$ cat src/rtl/div_pkg.sv
// Shared definitions for the multicycle signed divider: FSM encoding,
// loop length and small two's-complement magnitude helpers.
package div_pkg;

    typedef enum logic [1:0] {
        IDLE = 2'd0,
        RUN  = 2'd1,
        FIX  = 2'd2
    } state_t;

    localparam int DIV_STEPS = 32;
    localparam int CNT_W     = 5;

    // Count value of the final shift-subtract step
    localparam logic [CNT_W-1:0] LAST_STEP = CNT_W'(DIV_STEPS - 1);

    // Magnitude of a 32-bit two's-complement word; 0x80000000 maps to 2^31
    function automatic logic [31:0] mag32(input logic [31:0] v);
        return v[31] ? (~v + 32'd1) : v;
    endfunction

    // Conditional 32-bit two's-complement negation
    function automatic logic [31:0] neg_if(input logic neg, input logic [31:0] v);
        return neg ? (~v + 32'd1) : v;
    endfunction

endpackage

$ cat src/rtl/div_step.sv
// One restoring shift-subtract step on unsigned magnitudes.
// The remainder is widened by one bit so the trial subtraction's sign
// bit tells whether the shifted remainder covers the divisor.
module div_step
    import div_pkg::*;
#(
    parameter int WIDTH = 32
) (
    input  logic [WIDTH-1:0] rem,
    input  logic [WIDTH-1:0] quo,
    input  logic [WIDTH-1:0] divisor,
    output logic [WIDTH-1:0] rem_next,
    output logic [WIDTH-1:0] quo_next
);

    logic [WIDTH:0] rem_shifted;
    logic [WIDTH:0] trial;

    // Shift {rem, quo} left, try the subtraction, restore on borrow
    always_comb begin
        rem_shifted = {rem, quo[WIDTH-1]};
        trial       = rem_shifted - {1'b0, divisor};
        if (!trial[WIDTH]) begin
            rem_next = trial[WIDTH-1:0];
            quo_next = {quo[WIDTH-2:0], 1'b1};
        end else begin
            rem_next = rem_shifted[WIDTH-1:0];
            quo_next = {quo[WIDTH-2:0], 1'b0};
        end
    end

endmodule

$ cat src/rtl/div_unit.sv
// Multicycle signed divider for DIV: quotient to LO, remainder to HI.
// Operates on magnitudes for 32 steps, then fixes signs in one cycle.
// Divide-by-zero is answered straight from IDLE without touching HI/LO.
module div_unit
    import div_pkg::*;
#(
    parameter int WIDTH = 32
) (
    input  logic             clk,
    input  logic             reset,
    input  logic             start,
    input  logic [WIDTH-1:0] dividend,
    input  logic [WIDTH-1:0] divisor,
    output logic             busy,
    output logic             done,
    output logic             div_zero,
    output logic [WIDTH-1:0] hi,
    output logic [WIDTH-1:0] lo
);

    state_t             state_reg;
    state_t             state_next;
    logic [CNT_W-1:0]   count_reg;
    logic [WIDTH-1:0]   rem_reg;
    logic [WIDTH-1:0]   quo_reg;
    logic [WIDTH-1:0]   dvsr_reg;
    logic [WIDTH-1:0]   rem_step;
    logic [WIDTH-1:0]   quo_step;
    logic               sign_q_reg;
    logic               sign_r_reg;
    logic [WIDTH-1:0]   hi_reg;
    logic [WIDTH-1:0]   lo_reg;
    logic               done_reg;
    logic               div_zero_reg;

    logic               busy_c;
    logic               load_c;
    logic               zero_c;
    logic               step_c;
    logic               finish_c;

    div_step #(.WIDTH(WIDTH)) u_step (
        .rem      (rem_reg),
        .quo      (quo_reg),
        .divisor  (dvsr_reg),
        .rem_next (rem_step),
        .quo_next (quo_step)
    );

    // State register
    always_ff @(posedge clk or posedge reset) begin
        if (reset) state_reg <= IDLE;
        else       state_reg <= state_next;
    end

    // Next-state logic: zero divisor never leaves IDLE
    always_comb begin
        state_next = state_reg;
        case (state_reg)
            IDLE:    if (start && (divisor != '0)) state_next = RUN;
            RUN:     if (count_reg == LAST_STEP)   state_next = FIX;
            FIX:     state_next = IDLE;
            default: state_next = IDLE;
        endcase
    end

    // Decoded controls; start is only honoured in IDLE
    always_comb begin
        busy_c   = (state_reg != IDLE);
        load_c   = (state_reg == IDLE) && start && (divisor != '0);
        zero_c   = (state_reg == IDLE) && start && (divisor == '0);
        step_c   = (state_reg == RUN);
        finish_c = (state_reg == FIX);
    end

    // Datapath: operand capture, iteration, sign fix-up and result registers
    always_ff @(posedge clk or posedge reset) begin
        if (reset) begin
            count_reg    <= '0;
            rem_reg      <= '0;
            quo_reg      <= '0;
            dvsr_reg     <= '0;
            sign_q_reg   <= 1'b0;
            sign_r_reg   <= 1'b0;
            hi_reg       <= '0;
            lo_reg       <= '0;
            done_reg     <= 1'b0;
            div_zero_reg <= 1'b0;
        end else begin
            done_reg     <= finish_c | zero_c;
            div_zero_reg <= zero_c;
            if (load_c) begin
                sign_q_reg <= dividend[WIDTH-1] ^ divisor[WIDTH-1];
                sign_r_reg <= dividend[WIDTH-1];
                quo_reg    <= mag32(dividend);
                dvsr_reg   <= mag32(divisor);
                rem_reg    <= '0;
                count_reg  <= '0;
            end
            if (step_c) begin
                rem_reg   <= rem_step;
                quo_reg   <= quo_step;
                count_reg <= count_reg + CNT_W'(1);
            end
            if (finish_c) begin
                lo_reg <= neg_if(sign_q_reg, quo_reg);
                hi_reg <= neg_if(sign_r_reg, rem_reg);
            end
        end
    end

    assign busy     = busy_c;
    assign done     = done_reg;
    assign div_zero = div_zero_reg;
    assign hi       = hi_reg;
    assign lo       = lo_reg;

endmodule

$ cat config.mk
export PLATFORM = ihp-sg13g2
export DESIGN_NAME = div_unit
export DESIGN_NICKNAME = d
export VERILOG_FILES = /design/src/rtl/div_pkg.sv /design/src/rtl/div_step.sv /design/src/rtl/div_unit.sv
export SDC_FILE = /design/constraint.sdc
export NUM_CORES = 1
export LEC_CHECK = 0
export BUFFER_PORTS_ARGS = -buffer_cell sg13g2_buf_2
export CAP_MARGIN = 30
export CORE_AREA = 20 20 279 256
export CTS_CLUSTER_DIAMETER = 120
export DETAILED_ROUTE_END_ITERATION = 16
export DIE_AREA = 0 0 299 276
export SETUP_SLACK_MARGIN = 0.02
export SYNTH_ARGS = -nofsm -noshare
export SYNTH_HDL_FRONTEND = slang
export SYNTH_SLANG_ARGS = --single-unit
$ cat constraint.sdc
create_clock -name clk -period 5.6 [get_ports clk]
set_clock_uncertainty 0.15 [all_clocks]
set_input_delay 1.4 -clock clk [delete_from_list [all_inputs] [get_ports clk]]
set_output_delay 1.4 -clock clk [all_outputs]
set_load 0.02 [all_outputs]
==> qor.yml, run 1 <==
worst_setup_path:
  worst_r2r_path_depth: 15
  critPathArrivalTime_ns: 4.08
  crit_fanout: 8
  startpoint_type: "primary input"
  path_class: "primary input to register"
  worst-path-buf-inv: 4
  max_stage_delay_ns: 0.37
  path_cells: "buf_2 -> or4_1 -> nor4_1 -> nand4_1 -> nor4_1 -> nand3b_1 -> nand2b_2 -> and2_1 -> nor2_1 -> buf_1 -> buf_1 -> buf_1 -> a22oi_1 -> nand3_1"
  crit_cells: 14
  crit_path_end_kind: "register"
  crit_top_cell: "buf_1"
  cp.required_ns: 5.70
  critical_path.top_delay_family: "simple AND/OR/NAND/NOR gates"
  slowest_stage: "nor2_1"
yosys:
  synthesis.nets: 1825
  avgSynthCellArea_um2: 13.59
  synthXorXnorAreaFrac: 0.09238
  yosysWarnings: 1
  synthMuxAreaShare: 0.03419
  yosysTopAreaCell: "dfrbpq_1"
  synth_top_area_frac: 0.3508
  synth_cell_types: 33
  synth-compound-area-share: 0.1370
  synth_area_leaders: "dfrbpq_1 35%, nand2_1 6.7%, o21ai_1 6.6%"
  synth_seq_cells: 171
  syn_area_mm2: 0.02388
  synth_simple_gate_area_frac: 0.2888
  synth_seq_area_share: 0.3508
  synth_comb_area_leader: "simple AND/OR/NAND/NOR gates"
  synthCells: 1758
  synthFlopType: "dfrbpq_1"
timing:
  grt_setup_unrepaired: "no"
  setup_viol: 0
  max_freq_mhz: 251.2
  final_hold_viol_count: 0
  tightest_slew_ns: 0.4972
  tns_ns: 0
  fanout_violations: 1
  slew_headroom: 0.8017
  fin_crit_sh: 0.7110
  fin_crit_ns: 3.981
  slew_violations: 0
hold_path:
  hold_path_class: "register to register"
  holdPathStages: 2
grt:
  grt_overflow: 0
  grt_pass1_wl_mm: 81.54
  grt_max_degree: 17
  grt_usage: 0.08172
  first_global_vias: 12280
  antenna_found_initial: 0
clocking:
  cts_resized: 0
  hold_buffers: 0
  cts_setup_buffers: 0
  cts_max_level: 5
  numCtsBuffers: 49
  cts_sinks: 171
  insertion_delay_ns: 0.37
  clockBufferDepth: 3
  clk_pin_slew_ns: 0.03
  cts-root-buf: "buf_8"
  cts_tree: "built"
place:
  numPortBuffers: 133
  globalplace.congestion: 0.5091
  dp_hpwl_mm: 42.05
cells_and_area:
  fin_util: 0.4361
  diodes: 0
  nets: 1964
  mostFrequentLayoutCell: "nand2_1"
  area_growth_pct: 8.926
  seqCellArea_mm2: 0.008377
  n_fill_cell: 3741
  multi_input_area_mm2: 0.01319
  drive_gt1_frac: 0.09864
  mostFrequentLayoutCells: "220 x nand2_1, 187 x buf_1, 173 x o21ai_1"
floorplan:
  die_width_um: 299
  chipHeight_um: 276
  core_mm2: 0.05966
  n_tap_cell: 0
  rows: 61
  dieArea_mm2: 0.08252
  io_pins: 134
  start_util: 0.4004
routing:
  vias: 12360
  wirelength_mm: 52.40
  routedWlPerCell_um: 27.49
  drc_errors: 0
  final_antenna_net_count: 0
  drtIter0Drc: 662
  vias_per_cell: 6.485
  first_pass_iters: 5
job:
  maxCapViolations: 0
pwr:
  pwr_density_cell_mw_per_mm2: 277.3
  p_leak_nw: 2221
  vdd_drop_max_mv: 5.427
outcome:
  violations: "fanout limit"
  outcome: "finished, violations left"
-- cell families (layout without fill, tap and decap cells) --
kind of cell	after synthesis	in the layout
compound gates	333	333
simple gates	767	767
xor+xnor	152	152
buf+inv	290	438
flops	171	171
mux	45	45
-- per-layer routing --
layer	up-vias	track usage	wire, um
Metal2	5650	0.1776	24090
Metal3	298	0.1511	26930
Metal1	6410	-	-
Metal5	-	0	6
Metal4	2	0.00005184	1368
-- synth_stat cells, drive strengths merged (12+ instances only) --
library cell  number
a21o              16
a21oi             69
a221oi            16
a22oi             59
and2              27
buf              232
dfrbpq           171
inv               58
mux2              45
nand2            220
nand2b            51
nand3             71
nand3b            12
nand4             61
nor2              91
nor2b             46
nor3              53
nor4              67
o21ai            173
or2               26
or3               17
or4               14
xnor2             79
xor2              73
-- path summary, 6_finish.rpt --
path	start	to	slack (ns)
max in group asynchronous	reset	hi[27]	2.96
min	hi[24]	hi[24]	0.13
max reg2reg	rem_reg[12]	rem_reg[2]	1.94
max	divisor[0]	quo_reg[30]	1.62
min in group asynchronous	reset	lo[4]	1.25
min reg2reg	hi[24]	hi[24]	0.13
-- power breakdown --
part | switching, mW | internal, mW
sequential | 0.353 | 2.25
combinational | 1.92 | 1.41
clock | 0.424 | 0.853
-- stage by stage --
stage               hold WS [ns]  setup WS, ns  power, mW  std cells  cell area (um2)
floorplan                 0.1186        0.9356      5.311       1758            23880
global placement          0.1213         1.321      5.807       1846            24450
detailed placement        0.1254         1.256      5.902       1846            24450
CTS                       0.1327         1.651      7.185       1906            26020
global route              0.1420         1.407      7.674       1906            26020
finish                    0.1273         1.619      7.215       1906            26020
-- tightest hold or removal path: stages (launching register included) --
cell      delay, ns
dfrbpq_1       0.17
nand2_1        0.03
o21ai_1        0.04
-- layout make-up --
| type | count | share of cell area |
|---|---|---|
| Clock buffer | 49 | 0.05781 |
| Timing Repair Buffer | 320 | 0.09854 |
| Inverter | 58 | 0.01220 |
| Clock inverter | 11 | 0.002301 |
| Sequential cell | 171 | 0.3220 |
| Multi-Input combinational cell | 1297 | 0.5071 |
(Power assumes the default switching activity.)
==> run 2: changes to the inputs <==
==> constraint.sdc (replaced) <==
create_clock -name clk -period 3.9 [get_ports clk]
set_clock_uncertainty 0.15 [all_clocks]
set_input_delay 0.975 -clock clk [delete_from_list [all_inputs] [get_ports clk]]
set_output_delay 0.975 -clock clk [all_outputs]
set_load 0.02 [all_outputs]
==> run 2 against run 1 <==
- the flow still finishes with violations (fanout limit)
- flip-flop and latch count did not move
- via count increased by 1.6%
- total power increased by 45%
- clock-buffer cell count unchanged
- cell count rose by 0.26%
- die area did not move
- final area rose by 0.17%
- critical path type is now register to register
==> qor.yml, run 2 (synthesis results as in run 1) <==
worst_setup_path:
  r2r-end: "rem_reg[1]"  # was rem_reg[2]
  crit_end: "rem_reg[1]"  # was quo_reg[30]
  worst-path-buf-inv: 2  # was 4
  startpoint_type: "register"  # was primary input
  crit_fanout: 8  # unchanged
  critPathArrivalTime_ns: 3.55  # was 4.08 ns
  path_class: "register to register"  # was primary input to register
  crit_path_end_kind: "register"  # unchanged
  crit_cells: 13  # was 14
  max_stage_delay_ns: 0.34  # was 0.37 ns
  slowest_stage: "a221oi_1"  # was nor2_1
  worst_r2r_path_depth: 13  # was 15
  r2r_start: "rem_reg[12]"  # unchanged
  cp.required_ns: 3.97  # was 5.70 ns
  r2r_setup_slack_ns: 0.43  # was 1.94 ns
  critical_path.top_delay_family: "simple AND/OR/NAND/NOR gates"  # unchanged
  startpoint: "rem_reg[12]"  # was divisor[0]
  path_cells: "nor2b_1 -> nor4_1 -> nand4_1 -> a221oi_1 -> or3_1 -> a21oi_1 -> a221oi_1 -> nor4_1 -> or3_1 -> buf_1 -> buf_1 -> mux2_1 -> nand4_1"  # was buf_2 -> or4_1 -> nor4_1 -> nand4_1 -> nor4_1 -> nand3b_1 -> nand2b_2 -> and2_1 -> nor2_1 -> buf_1 -> buf_1 -> buf_1 -> a22oi_1 -> nand3_1
cells_and_area:
  area_growth_pct: 9.108  # was 8.926%
  stdcell_area_mm2: 0.02606  # was 0.02602 mm2
  drive_gt1_frac: 0.1005  # was 0.09864
  mostFrequentLayoutCells: "220 x nand2_1, 189 x buf_1, 173 x o21ai_1"  # was 220 x nand2_1, 187 x buf_1, 173 x o21ai_1
  mostFrequentLayoutCell: "nand2_1"  # unchanged
  nets: 1969  # was 1964
  diodes: 0  # unchanged
routing:
  final_antenna_net_count: 0  # unchanged
  vias_per_cell: 6.572  # was 6.485
  drtIter0Drc: 688  # was 662
  routedWlPerCell_um: 28.34  # was 27.49 um
  vias: 12560  # was 12360
  first_pass_iters: 5  # unchanged
  drc_errors: 0  # unchanged
  wirelength_mm: 54.16  # was 52.40 mm
floorplan:
  chipHeight_um: 276  # unchanged
  start_util: 0.4004  # unchanged
  core_mm2: 0.05966  # unchanged
  io_pins: 134  # unchanged
  n_tap_cell: 0  # unchanged
  die_width_um: 299  # unchanged
  rows: 61  # unchanged
  dieArea_mm2: 0.08252  # unchanged
place:
  dpl-instance-area_mm2: 0.02450  # was 0.02445 mm2
  globalplace.congestion: 0.5133  # was 0.5091
  dp_hpwl_mm: 43.30  # was 42.05 mm
  numPortBuffers: 133  # unchanged
  dpl_worst_slack_ns: 0.3401  # was 1.256 ns
clocking:
  clk_pin_slew_ns: 0.03  # about the same
  numCtsBuffers: 49  # unchanged
  clockBufferDepth: 3  # unchanged
  cts_resized: 0  # unchanged
  cts-root-buf: "buf_8"  # unchanged
  hold_buffers: 0  # unchanged
  cts_sinks: 171  # unchanged
  cts_setup_buffers: 0  # unchanged
  insertion_delay_ns: 0.38  # was 0.37 ns
  cts_tree: "built"  # unchanged
  cts_max_level: 5  # unchanged
hold_path:
  hold_start: "hi[26]"  # was hi[24]
  hold_path_class: "register to register"  # unchanged
pwr:
  pwr_density_cell_mw_per_mm2: 401.5  # was 277.3 mW/mm2
  vdd_drop_max_mv: 10.01  # was 5.427 mV
  p_leak_nw: 2224  # was 2221 nW
outcome:
  violations: "fanout limit"  # unchanged
  outcome: "finished, violations left"  # unchanged
timing:
  slew_headroom: 0.7970  # was 0.8017
  grt_setup_unrepaired: "no"  # unchanged
  slew_violations: 0  # unchanged
  fin_crit_sh: 0.8908
  tightest_slew_ns: 0.5090  # was 0.4972 ns
  fin_crit_ns: 3.474
  setup_viol: 0  # unchanged
  tns_ns: 0  # unchanged
  holdWs_ns: 0.1273  # about the same
  max_freq_mhz: 287.9
  fanout_violations: 1  # unchanged
  final_hold_viol_count: 0  # unchanged
  setup_slack_ns: 0.4260  # was 1.619 ns
grt:
  first_global_vias: 12400  # was 12280
  antenna_found_initial: 0  # unchanged
  grt_max_degree: 17  # unchanged
  grt_usage: 0.08418  # was 0.08172
  grt_pass1_wl_mm: 83.22  # was 81.54 mm
  grt_overflow: 0  # unchanged
job:
  maxCapViolations: 0  # unchanged
## run 2: changes by cell type in the layout (fill, tap and decap cells not counted), sizes merged
cell,delta
buf,+5
## run 2: area by class of cell
cell class,instances,area (um2)
inverters,58,319.3
flip-flops and latches,171,8377
fillers,3715,33600
clock buffers,49,1504
clock inverters,11,59.88
repair buffers,325,2605
multi-input cells,1297,13190
## run 2: where the power goes
group          internal (mW)  total, mW  switching [mW]
combinational           2.04       4.87            2.83
clock                   1.23       1.84           0.616
sequential              3.23       3.75           0.519
total                   6.50       10.5            3.96
## run 2: how the worst min path moves through the flow
stage	end	slack [ns]	cells past startpoint
3_5_place_dp	hi[24]	0.13	2
4_1_cts	hi[24]	0.13	2
2_1_floorplan	quo_reg[2]	0.12	2
6_report	hi[26]	0.13	2
5_1_grt	lo[30]	0.14	2
3_3_place_gp	lo[12]	0.12	2
## run 2: layer usage
layer | track usage | wire length, um | part of all wire | vias to the layer above
Metal1 | - | - | - | 6432
Metal2 | 0.1834 | 24990 | 0.46 | 5808
Metal3 | 0.1553 | 27820 | 0.51 | 311
Metal4 | 0.0001037 | 1312 | 0.024 | 8
Metal5 | 0 | 32 | 0.00059 | -
## run 2: worst register-to-register path, stage delays in order (launching register included)
cell      delay, ns
dfrbpq_1       0.27
nor2b_1        0.11
nor4_1         0.30
nand4_1        0.19
a221oi_1       0.29
or3_1          0.27
a21oi_1        0.24
a221oi_1       0.34
nor4_1         0.15
or3_1          0.30
buf_1          0.23
buf_1          0.21
mux2_1         0.18
nand4_1        0.12
## run 2: per-stage QoR
| step | util | power (mW) | std cells |
|---|---|---|---|
| after global placement | 0.4106 | 8.370 | 1851 |
| after global routing | 0.4368 | 11.10 | 1911 |
| after detailed placement | 0.4106 | 8.522 | 1851 |
| after floorplan | - | 7.611 | 1758 |
| final | 0.4368 | 10.46 | 1911 |
| after CTS | 0.4368 | 10.38 | 1911 |
==> run 3: changes to the inputs <==
==> constraint.sdc (replaced) <==
create_clock -name clk -period 3.5 [get_ports clk]
set_clock_uncertainty 0.15 [all_clocks]
set_input_delay 0.875 -clock clk [delete_from_list [all_inputs] [get_ports clk]]
set_output_delay 0.875 -clock clk [all_outputs]
set_load 0.02 [all_outputs]
==> run 3 against run 2 <==
- the run still ends with fanout limit unresolved
- maximum frequency is 9.3% higher
- highest routed layer unchanged
- critical path type unchanged
- via count decreased by 0.65%
- clock-buffer cell count stayed put
- first-iteration DRC count decreased by 2.9%
- register-to-register slack got worse by 0.11 ns
==> qor.yml, run 3 (synthesis results as in run 1) <==
pwr:
  p_sw_frac: 0.3762  # was 0.3787
  p_sw_mw: 4.397  # was 3.963 mW
  p_leak_nw: 2214  # was 2224 nW
  pwr-share-clk: 0.175  # was 0.176
  intPower_mw: 7.288  # was 6.499 mW
  pwr-share-seq: 0.354  # was 0.359
  vdd_drop_max_mv: 6.153  # was 10.01 mV
  pwr_density_cell_mw_per_mm2: 445.8  # was 401.5 mW/mm2
  combPwrFrac: 0.470  # was 0.465
floorplan:
  rows: 61  # unchanged
  io_pins: 134  # unchanged
  chipHeight_um: 276  # unchanged
  start_util: 0.4004  # unchanged
  core_mm2: 0.05966  # unchanged
  n_tap_cell: 0  # unchanged
  die_width_um: 299  # unchanged
  dieArea_mm2: 0.08252  # unchanged
cells_and_area:
  n_fill_cell: 3729  # was 3715
  fin_util: 0.4395  # was 0.4368
  mostFrequentLayoutCells: "220 x nand2_1, 206 x buf_1, 173 x o21ai_1"  # was 220 x nand2_1, 189 x buf_1, 173 x o21ai_1
  multi_input_area_mm2: 0.01319  # unchanged
  diodes: 0  # unchanged
  area_growth_pct: 9.762  # was 9.108%
  nets: 1989  # was 1969
  stdcell_area_mm2: 0.02622  # was 0.02606 mm2
  drive_gt1_frac: 0.1010  # was 0.1005
  mostFrequentLayoutCell: "nand2_1"  # unchanged
  seqCellArea_mm2: 0.008377  # unchanged
clocking:
  cts_max_level: 5  # unchanged
  cts_resized: 0  # unchanged
  cts_setup_buffers: 0  # unchanged
  insertion_delay_ns: 0.37  # was 0.38 ns
  cts-root-buf: "buf_8"  # unchanged
  cts_sinks: 171  # unchanged
  cts_tree: "built"  # unchanged
  clk_pin_slew_ns: 0.03  # about the same
  clockBufferDepth: 3  # unchanged
  numCtsBuffers: 49  # unchanged
  hold_buffers: 0  # unchanged
job:
  maxCapViolations: 0  # unchanged
routing:
  dr_wl_metal3_mm: 28.02  # was 27.82 mm
  wirelength_mm: 53.82  # was 54.16 mm
  first_pass_iters: 5  # unchanged
  routedWlPerCell_um: 27.87  # was 28.34 um
  metal2_length_mm: 24.45  # was 24.99 mm
  drc_errors: 0  # unchanged
  vias_per_cell: 6.461  # was 6.572
  final_antenna_net_count: 0  # unchanged
  vias: 12480  # was 12560
  route.metal4.wl_mm: 1.187  # was 1.312 mm
  drtIter0Drc: 668  # was 688
timing:
  fin_crit_ns: 3.179  # was 3.474 ns
  slew_violations: 0  # unchanged
  fanout_violations: 1  # unchanged
  tns_ns: 0  # unchanged
  tightest_slew_ns: 0.3985  # was 0.5090 ns
  setup_viol: 0  # unchanged
  holdWs_ns: 0.1291  # was 0.1273 ns
  grt_setup_unrepaired: "no"  # unchanged
  fin_crit_sh: 0.9084  # was 0.8908
  max_freq_mhz: 314.5  # was 287.9 MHz
  final_hold_viol_count: 0  # unchanged
  slew_headroom: 0.8411  # was 0.7970
place:
  dp_hpwl_mm: 43.47  # was 43.30 mm
  numPortBuffers: 133  # unchanged
  globalplace.congestion: 0.5143  # was 0.5133
  dpl-instance-area_mm2: 0.02465  # was 0.02450 mm2
worst_setup_path:
  path_class: "register to register"  # unchanged
  cp.required_ns: 3.60  # was 3.97 ns
  r2r_start: "dvsr_reg[0]"  # was rem_reg[12]
  slowest_stage: "a221oi_1"  # unchanged
  crit_end: "rem_reg[2]"  # was rem_reg[1]
  startpoint_type: "register"  # unchanged
  crit_fanout: 7  # was 8
  crit_path_end_kind: "register"  # unchanged
  startpoint: "dvsr_reg[0]"  # was rem_reg[12]
  critPathArrivalTime_ns: 3.28  # was 3.55 ns
  r2r_setup_slack_ns: 0.32  # was 0.43 ns
  worst_r2r_path_depth: 13  # unchanged
  path_cells: "nand2b_1 -> a21oi_1 -> or3_1 -> a221oi_1 -> or3_1 -> a21oi_1 -> a221oi_1 -> nor3_1 -> nor3_1 -> buf_1 -> buf_1 -> nand2_1 -> nand4_1"  # was nor2b_1 -> nor4_1 -> nand4_1 -> a221oi_1 -> or3_1 -> a21oi_1 -> a221oi_1 -> nor4_1 -> or3_1 -> buf_1 -> buf_1 -> mux2_1 -> nand4_1
  r2r-end: "rem_reg[2]"  # was rem_reg[1]
  max_stage_delay_ns: 0.34  # about the same
grt:
  grt_max_degree: 17  # unchanged
  grt_pass1_wl_mm: 83.56  # was 83.22 mm
  antenna_found_initial: 0  # unchanged
  grt_overflow: 0  # unchanged
  grt_usage: 0.08454  # was 0.08418
  first_global_vias: 12500  # was 12400
outcome:
  violations: "fanout limit"  # unchanged
  outcome: "finished, violations left"  # unchanged
hold_path:
  hold_path_class: "register to register"  # unchanged
[run 3: cell type report]
type / count / area share
Clock buffer: 49 / 0.05737
Clock inverter: 11 / 0.002284
Inverter: 58 / 0.01218
Multi-Input combinational cell: 1297 / 0.5033
Sequential cell: 171 / 0.3195
Timing Repair Buffer: 345 / 0.1053
[run 3: layer usage]
layer   vias to the layer above  global-route usage  part of all wire
Metal1                     6464                   -                 -
Metal2                     5755              0.1805              0.45
Metal3                      248              0.1581              0.52
Metal4                       10           0.0001037             0.022
Metal5                        -           0.0007900            0.0029
[run 3: power groups by stage]
stage                     logic (mW)  clock network [mW]  registers (mW)
after floorplan                 4.73                   0            3.76
after global placement          5.26                   0            4.15
after detailed placement        5.40                   0            4.15
after CTS                       5.42                2.07            4.13
after global routing            6.05                2.15            4.21
final                           5.50                2.05            4.14
[run 3: per-stage QoR]
stage / setup slack, ns / total power [mW] / instances
after floorplan: 0.5972 / 8.481 / 1758
after global placement: 0.1975 / 9.405 / 1871
after detailed placement: 0.1149 / 9.556 / 1871
after CTS: 0.3042 / 11.62 / 1931
after global routing: 0.03274 / 12.41 / 1931
final: 0.3207 / 11.69 / 1931
[run 3: worst max-delay path: cells and delay by family (launching register included)]
kind | cells | cell delay, ns
buf+inv | 2 | 0.45
flops | 1 | 0.24
compound gates | 4 | 1.02
simple gates | 7 | 1.18
[run 3: how the worst min path moves through the flow]
stage / startpoint / to / cells past startpoint
6_report: hi[16] / hi[16] / 2
5_1_grt: lo[2] / lo[2] / 2
4_1_cts: hi[3] / hi[3] / 2
3_5_place_dp: hi[3] / hi[3] / 2
3_3_place_gp: hi[4] / hi[4] / 2
2_1_floorplan: quo_reg[2] / quo_reg[2] / 2
